## src/rtl/phv_pkt_emitter_if.sv

```systemverilog
// Bundled header, payload and output-stream handshakes of the PHV packet emitter.
// The master side drives the emitter's inputs; the slave side is the emitter itself.
interface phv_pkt_emitter_if #(
    parameter int HEAD_WIDTH = 1024,
    parameter int LEN_W      = 8
);
    logic                  i_phv_valid;
    logic [HEAD_WIDTH-1:0] i_phv;
    logic [LEN_W-1:0]      i_phv_len;
    logic                  o_phv_ready;
    logic                  i_pay_valid;
    logic [133:0]          i_pay;
    logic                  o_pay_ready;
    logic                  o_data_valid;
    logic [133:0]          o_data;
    logic                  i_data_ready;

    modport master (
        output i_phv_valid, i_phv, i_phv_len,
        input  o_phv_ready,
        output i_pay_valid, i_pay,
        input  o_pay_ready,
        input  o_data_valid, o_data,
        output i_data_ready
    );

    modport slave (
        input  i_phv_valid, i_phv, i_phv_len,
        output o_phv_ready,
        input  i_pay_valid, i_pay,
        output o_pay_ready,
        output o_data_valid, o_data,
        input  i_data_ready
    );
endinterface

```

## src/rtl/phv_pkt_emitter.sv

```systemverilog
// Merges a deparsed header vector and a 134b payload beat stream into one gap-free
// 134b packet stream: header bytes first, then payload bytes realigned behind them.
module phv_pkt_emitter #(
    parameter int HEAD_WIDTH = 1024,
    parameter int LEN_W      = 8
) (
    input logic              i_clk,
    input logic              i_rst,
    phv_pkt_emitter_if.slave bus
);
    localparam int MAX_B = HEAD_WIDTH / 8;
    localparam int LOW_W = HEAD_WIDTH - 128;

    typedef enum logic [1:0] {S_IDLE, S_HDR, S_PAY, S_FLUSH} state_t;

    // Mask selecting the first k bytes (from the top) of a 16-byte beat; k = 0..16.
    function automatic logic [127:0] f_mask(input logic [4:0] k);
        return {128{1'b1}} << (8 * (16 - int'(k)));
    endfunction

    state_t                r_state;
    state_t                w_nxt_state;
    logic [HEAD_WIDTH-1:0] r_phv;        // top 16 bytes double as the held-byte buffer
    logic [LEN_W-1:0]      r_hrem;
    logic [3:0]            r_res;
    logic [3:0]            r_flush_cnt;
    logic                  r_first;
    logic                  r_data_valid;
    logic [133:0]          r_data;

    logic                  w_load_ok;
    logic [LEN_W-1:0]      w_len;
    logic                  w_phv_acc;
    logic                  w_pay_acc;
    logic                  w_hdr_now;
    logic [127:0]          w_hold;
    logic [4:0]            w_pay_n;
    logic [127:0]          w_pay_m;
    logic [127:0]          w_comb;
    logic [127:0]          w_left;
    logic [4:0]            w_tot;
    logic [1:0]            w_pay_tag;
    logic                  w_pay_tail;
    logic                  w_fits;
    logic [1:0]            w_head_tag;
    logic                  w_emit;
    logic [133:0]          w_beat;

    assign w_load_ok  = !r_data_valid || bus.i_data_ready;
    assign w_len      = (bus.i_phv_len > LEN_W'(MAX_B)) ? LEN_W'(MAX_B) : bus.i_phv_len;
    assign w_phv_acc  = bus.i_phv_valid && bus.o_phv_ready;
    assign w_pay_acc  = bus.i_pay_valid && bus.o_pay_ready;
    // A long header starts emitting in the accept cycle when the output slot is free.
    assign w_hdr_now  = (w_len >= LEN_W'(16)) && w_load_ok;
    assign w_hold     = r_phv[HEAD_WIDTH-1 -: 128];
    assign w_pay_n    = {1'b0, bus.i_pay[131:128]} + 5'd1;
    assign w_pay_m    = bus.i_pay[127:0] & f_mask(w_pay_n);
    assign w_comb     = (w_hold & f_mask({1'b0, r_res})) | (w_pay_m >> (8 * int'(r_res)));
    assign w_left     = w_pay_m << (8 * (16 - int'(r_res)));
    assign w_tot      = {1'b0, r_res} + w_pay_n;
    assign w_pay_tag  = bus.i_pay[133:132];
    assign w_pay_tail = (w_pay_tag == 2'b10) || (w_pay_tag == 2'b11);
    assign w_fits     = (w_tot <= 5'd16);
    assign w_head_tag = r_first ? 2'b01 : 2'b00;

    assign bus.o_data_valid = r_data_valid;
    assign bus.o_data       = r_data;

    // NOTE: sequential state uses non-blocking assignments so every register
    // samples the pre-edge value of its neighbours.
    always_ff @(posedge i_clk) begin
        if (i_rst) r_state <= S_IDLE;
        else       r_state <= w_nxt_state;
    end

    // NOTE: every always_comb output gets a default first, so no path infers a latch.
    always_comb begin
        w_nxt_state = r_state;
        case (r_state)
            S_IDLE: begin
                if (w_phv_acc) begin
                    if (w_hdr_now) w_nxt_state = (w_len < LEN_W'(32)) ? S_PAY : S_HDR;
                    else           w_nxt_state = (w_len >= LEN_W'(16)) ? S_HDR : S_PAY;
                end
            end
            S_HDR:   if (w_load_ok && (r_hrem < LEN_W'(32))) w_nxt_state = S_PAY;
            S_PAY:   if (w_pay_acc && w_pay_tail) w_nxt_state = w_fits ? S_IDLE : S_FLUSH;
            S_FLUSH: if (w_load_ok) w_nxt_state = S_IDLE;
            default: w_nxt_state = S_IDLE;
        endcase
    end

    always_comb begin
        bus.o_phv_ready = !i_rst && (r_state == S_IDLE);
        bus.o_pay_ready = !i_rst && (r_state == S_PAY) && w_load_ok;
        w_emit          = 1'b0;
        w_beat          = '0;
        case (r_state)
            S_IDLE: begin
                if (w_phv_acc && w_hdr_now) begin
                    w_emit = 1'b1;
                    w_beat = {2'b01, 4'hF, bus.i_phv[HEAD_WIDTH-1 -: 128]};
                end
            end
            S_HDR: begin
                if (w_load_ok) begin
                    w_emit = 1'b1;
                    w_beat = {w_head_tag, 4'hF, w_hold};
                end
            end
            S_PAY: begin
                if (w_pay_acc) begin
                    w_emit = 1'b1;
                    if (w_pay_tail && w_fits)
                        w_beat = {(r_first ? 2'b11 : 2'b10), 4'(w_tot - 5'd1), w_comb};
                    else
                        w_beat = {w_head_tag, 4'hF, w_comb};
                end
            end
            S_FLUSH: begin
                if (w_load_ok) begin
                    w_emit = 1'b1;
                    w_beat = {2'b10, r_flush_cnt - 4'd1, w_hold & f_mask({1'b0, r_flush_cnt})};
                end
            end
            default: w_emit = 1'b0;
        endcase
    end

    // NOTE: the header/hold datapath is not reset; every field is rewritten on PHV
    // accept before it is read, so only control and output state need clearing.
    always_ff @(posedge i_clk) begin
        case (r_state)
            S_IDLE: begin
                if (w_phv_acc) begin
                    r_res   <= w_len[3:0];
                    r_first <= !w_hdr_now;
                    if (w_hdr_now) begin
                        r_phv  <= bus.i_phv << 128;
                        r_hrem <= w_len - LEN_W'(16);
                    end else begin
                        r_phv  <= bus.i_phv;
                        r_hrem <= w_len;
                    end
                end
            end
            S_HDR: begin
                if (w_load_ok) begin
                    r_phv   <= r_phv << 128;
                    r_hrem  <= r_hrem - LEN_W'(16);
                    r_first <= 1'b0;
                end
            end
            S_PAY: begin
                if (w_pay_acc) begin
                    r_phv       <= {w_left, {LOW_W{1'b0}}};
                    r_first     <= 1'b0;
                    r_flush_cnt <= 4'(w_tot - 5'd16);
                end
            end
            default: ;
        endcase
    end

    always_ff @(posedge i_clk) begin
        if (i_rst) begin
            r_data_valid <= 1'b0;
            r_data       <= '0;
        end else if (w_load_ok) begin
            r_data_valid <= w_emit;
            if (w_emit) r_data <= w_beat;
        end
    end
endmodule

```

## src/flat_wrapper.sv

```systemverilog
// flat-port wrapper written by rule: the top's interface ports become plain ports
module phv_pkt_emitter_flat 
#(
    parameter int HEAD_WIDTH = 1024,
    parameter int LEN_W      = 8
)
  (i_clk, i_rst, bus_i_phv_valid, bus_i_phv, bus_i_phv_len, bus_o_phv_ready, bus_i_pay_valid, bus_i_pay, bus_o_pay_ready, bus_o_data_valid, bus_o_data, bus_i_data_ready);
  phv_pkt_emitter_if #(.HEAD_WIDTH(HEAD_WIDTH), .LEN_W(LEN_W)) bus_i ();
  input logic i_clk;
  input logic i_rst;
  input wire logic [$bits(bus_i.i_phv_valid)-1:0] bus_i_phv_valid;
  input wire logic [$bits(bus_i.i_phv)-1:0] bus_i_phv;
  input wire logic [$bits(bus_i.i_phv_len)-1:0] bus_i_phv_len;
  output wire logic [$bits(bus_i.o_phv_ready)-1:0] bus_o_phv_ready;
  input wire logic [$bits(bus_i.i_pay_valid)-1:0] bus_i_pay_valid;
  input wire logic [$bits(bus_i.i_pay)-1:0] bus_i_pay;
  output wire logic [$bits(bus_i.o_pay_ready)-1:0] bus_o_pay_ready;
  output wire logic [$bits(bus_i.o_data_valid)-1:0] bus_o_data_valid;
  output wire logic [$bits(bus_i.o_data)-1:0] bus_o_data;
  input wire logic [$bits(bus_i.i_data_ready)-1:0] bus_i_data_ready;
  assign bus_i.i_phv_valid = bus_i_phv_valid;
  assign bus_i.i_phv = bus_i_phv;
  assign bus_i.i_phv_len = bus_i_phv_len;
  assign bus_o_phv_ready = bus_i.o_phv_ready;
  assign bus_i.i_pay_valid = bus_i_pay_valid;
  assign bus_i.i_pay = bus_i_pay;
  assign bus_o_pay_ready = bus_i.o_pay_ready;
  assign bus_o_data_valid = bus_i.o_data_valid;
  assign bus_o_data = bus_i.o_data;
  assign bus_i.i_data_ready = bus_i_data_ready;
  phv_pkt_emitter #(.HEAD_WIDTH(HEAD_WIDTH), .LEN_W(LEN_W)) u_core (.i_clk(i_clk), .i_rst(i_rst), .bus(bus_i));
endmodule
```

## config.mk

```make
export PLATFORM = asap7
export DESIGN_NAME = phv_pkt_emitter_flat
export DESIGN_NICKNAME = d
export VERILOG_FILES = /design/src/rtl/phv_pkt_emitter_if.sv /design/src/rtl/phv_pkt_emitter.sv /design/src/flat_wrapper.sv
export SDC_FILE = /design/constraint.sdc
export NUM_CORES = 2
export LEC_CHECK = 0
export ABC_AREA = 0
export BUFFER_PORTS_ARGS = -buffer_cell BUFx2_ASAP7_75t_R
export CORE_MARGIN = 1.5
export CORE_UTILIZATION = 53
export CORNER = BC
export CTS_BUF_LIST = BUFx8_ASAP7_75t_R
export CTS_CLUSTER_DIAMETER = 10
export DETAILED_ROUTE_END_ITERATION = 8
export PLACE_DENSITY = 0.76
export SLEW_MARGIN = 40
export SYNTH_ARGS = -nofsm -noshare
export SYNTH_HDL_FRONTEND = slang
export SYNTH_SLANG_ARGS = --single-unit
```

## constraint.sdc

```tcl
# times in ps, capacitances in fF
create_clock -name i_clk -period 565 [get_ports i_clk]
set_clock_uncertainty 5 [all_clocks]
set_input_delay 113 -clock i_clk [delete_from_list [all_inputs] [get_ports i_clk]]
set_output_delay 113 -clock i_clk [all_outputs]
set_load 0.5 [all_outputs]
```

==> summary.txt <==
Outcome
  • Status: completed

Worst setup path
  • CP required: 643 ps
  • R2R cell count: 7
  • Worst Setup Start Kind: flip-flop
  • Worst setup EP type: flip-flop
  • R2R Path End: u_core.r_phv[276]
  • WP data arrival: 554 ps
  • Worst-path maximum fanout: 81
  • Crit Path Class: flip-flop to flip-flop
  • R2r setup slk: 90 ps
  • Reg2Reg Launch Point: u_core.r_state[0]

Yosys
  • Top cell type's share of synthesized area: 0.268
  • Synth warn: 1
  • #FFs+latches synth: 1174
  • Ys async rst share: 0
  • Mapped Area: 1280 µm²
  • Post-Syn Instances: 11200
  • Syn Nets: 12400
  • Yosys cell types: 45
  • Synth top area cells: DFFHQNx1, OA21x2, AO221x1, AO21x1, AND3x1
  • Synth area leader: DFFHQNx1
  • Syn avg cell area: 0.114 µm²
  • Seq/Total Area, Yosys: 0.268
  • Synth Flop Type: DFFHQNx1

Route
  • M3 routed WL: 19700 µm
  • Wire per inst: 4.34 µm
  • Vias: 126000
  • DR WL M4: 11300 µm
  • DRT antenna net count: 0
  • Drt via density: 10.3
  • DRC marker count from the first detailed-route iteration: 6253
  • Wire length on M2: 14800 µm
  • DRC: 0
  • Initial DRT Pass Iterations: 7
  • Drt total wl: 53100 µm

Clock network
  • Post-cts sizing count: 0
  • Clock transition at path regs: 13 ps
  • Num CTS Buffers: 148
  • # hold bufs at CTS: 0
  • Max clock buf depth: 3
  • Sink Count: 1174
  • Worst-Skew Late Latency: 90 ps
  • H-tree levels: 4
  • Setup bufs post-CTS: 0
  • Root Driver: BUFx8
  • CTS tree: built

Power
  • Switch share: 0.415
  • Pwr Density: 20700 nW/µm²
  • Share of total power in combinational logic: 0.641
  • Int Power: 16500 µW
  • Clock share of power: 0.100
  • LEAKAGE: 0.828 µW
  • Net switching power: 11700 µW
  • Peak VDD IR: 8.74 mV
  • Flop pwr share: 0.259

Final layout
  • Area Growth Syn to Fin: 6.95%
  • Nets: 12800
  • Most common cell after layout, fill and taps aside: OA21x2
  • Inserted Diodes: 0
  • Commonest non-fill, non-tap cells in the layout: OA21x2, BUFx2, INVx1
  • Filler Cells Inserted: 12900
  • Layout cell share with drive strength beyond 1: 0.362
  • Core Util, Final: 0.570

Floorplan
  • Row count: 181
  • Initial Util: 0.533
  • DIE AREA: 2720 µm²
  • Core area: 2400 µm²
  • Num ports: 1308
  • Die X-Extent: 52.1 µm
  • Die height: 52.1 µm

Worst hold path
  • Hold Path Depth: 2
  • HP Class: input port to flip-flop
  • Hold_sp: bus_i_phv[120]
  • Sink of the worst hold path: u_core.r_phv[120]

Global routing
  • Largest net degree at the start of global routing: 160
  • First-pass GRT wire length: 70900 µm
  • Vias in the first global route: 101000
  • Gr usage total: 0.218
  • Grt ovf: 0

Placed design
  • Routability cong.: 0.821
  • HPWL after DPL: 40600 µm
  • Setup WS pre-CTS: 113 ps
  • Port bufs: 1306

Timing
  • Final setup TNS: 0 ps
  • Max Slew Vio Count: 0
  • Minimum clock period: 475 ps
  • Tcrit/Tclk final: 0.841
  • Fin worst setup slack: 89.7 ps
  • Final setup vio count: 0
  • Final hold viol count: 0
  • Slew @ Worst Pin: 260 ps
  • Max_slew headroom: 0.188
  • Max Clk Rate: 2100 MHz
  • RSZ-0062 raised after global routing: false

Run
  • Max-cap violations: 0
-- state kept, by name, summed over array words and instances (netlist names) --
register,count
u_core.r_hrem,4
u_core.bus.o_data_valid,1
u_core.bus.o_data,134
u_core.r_res,4
u_core.r_state,2
u_core.r_flush_cnt,4
u_core.r_phv,1024
u_core.r_first,1
-- area by class of cell --
class / instances / area (µm²) / share of cell area
multi-input combinational: 7591 / 793 / 0.580
clock inverter: 82 / 6.77 / 0.00495
clock buffer: 184 / 32.2 / 0.0235
inverter: 1205 / 52.8 / 0.0386
sequential: 1174 / 342 / 0.250
timing repair buffer: 1538 / 127 / 0.0929
tap: 453 / 13.2 / 0.00966
-- synthesized netlist by cell type (20+ instances only) --
library cell  instances
AOI21x1              82
AO32x1              306
AO222x2              32
OA211x2             265
OR3x1               135
OA22x2               36
NOR2x1               83
DFFHQNx1           1174
AO221x1            1041
AO22x1               28
BUFx3                22
AND4x1               23
OA222x2              39
OAI21x1              77
NAND2x1             965
AOI221x1             23
OA21x2             1833
OR2x2                83
AND2x2              158
AO21x1             1239
INVx1              1203
OR4x1                22
BUFx2              1215
AOI22x1              20
AND3x1             1027
-- how the worst max path moves through the flow --
| stage | from | to | slack (ps) |
|---|---|---|---|
| after global placement | bus_i_phv_len[4] | u_core.r_phv[419] | 111 |
| after CTS | u_core.r_state[0] | u_core.r_phv[968] | 120 |
| after global routing | u_core.r_state[0] | u_core.r_phv[403] | 86 |
| after floorplan | u_core.r_res[0] | u_core.bus.o_data[131] | 161 |
| after detailed placement | bus_i_phv_len[4] | u_core.r_phv[539] | 113 |
| final | u_core.r_state[0] | u_core.r_phv[276] | 90 |
-- cell families after synthesis --
| logic type | count (synthesis) | synth area share |
|---|---|---|
| compound gates | 5061 | 0.445 |
| simple gates | 2511 | 0.173 |
| buf+inv | 2446 | 0.112 |
| flops | 1174 | 0.268 |
| xor+xnor | 17 | 0.00213 |
| fa+ha+maj | 2 | 0.000319 |
-- critical path: stages, from the launching register on --
cell and delay [ps]:
DFFHQNx2 73, INVx3 68, AO21x1 25, AND3x1 50
NOR2x2 67, BUFx6f 44, AO221x1 40, OA21x2 14
-- stage by stage --
stage                     hold slack (ps)  total power [µW]  instances  area, µm²
final                                30.7             28300      12200       1370
after global placement               29.9             24600      11900       1320
after detailed placement             30.1             24800      11900       1320
after floorplan                      28.6             22400      11200       1280
after CTS                            15.3             27500      12200       1360
after global routing                 21.4             28600      12200       1370
-- per-layer routing --
layer,vias up,share of wire,track usage
M7,-,0.0031,0.00500
M1,41900,-,-
M6,36,0.0049,0.00110
M4,3365,0.21,0.119
M3,17400,0.37,0.342
M5,328,0.13,0.162
M2,63000,0.28,0.471
-- power groups by stage --
stage	logic, µW	registers [µW]	clock network (µW)
after floorplan	15200	7140	0
after global placement	17200	7380	0
after detailed placement	17400	7400	0
after CTS	17400	7290	2800
after global routing	18300	7380	2900
final	18100	7320	2820
No activity file was read; power rests on OpenSTA's default activity.
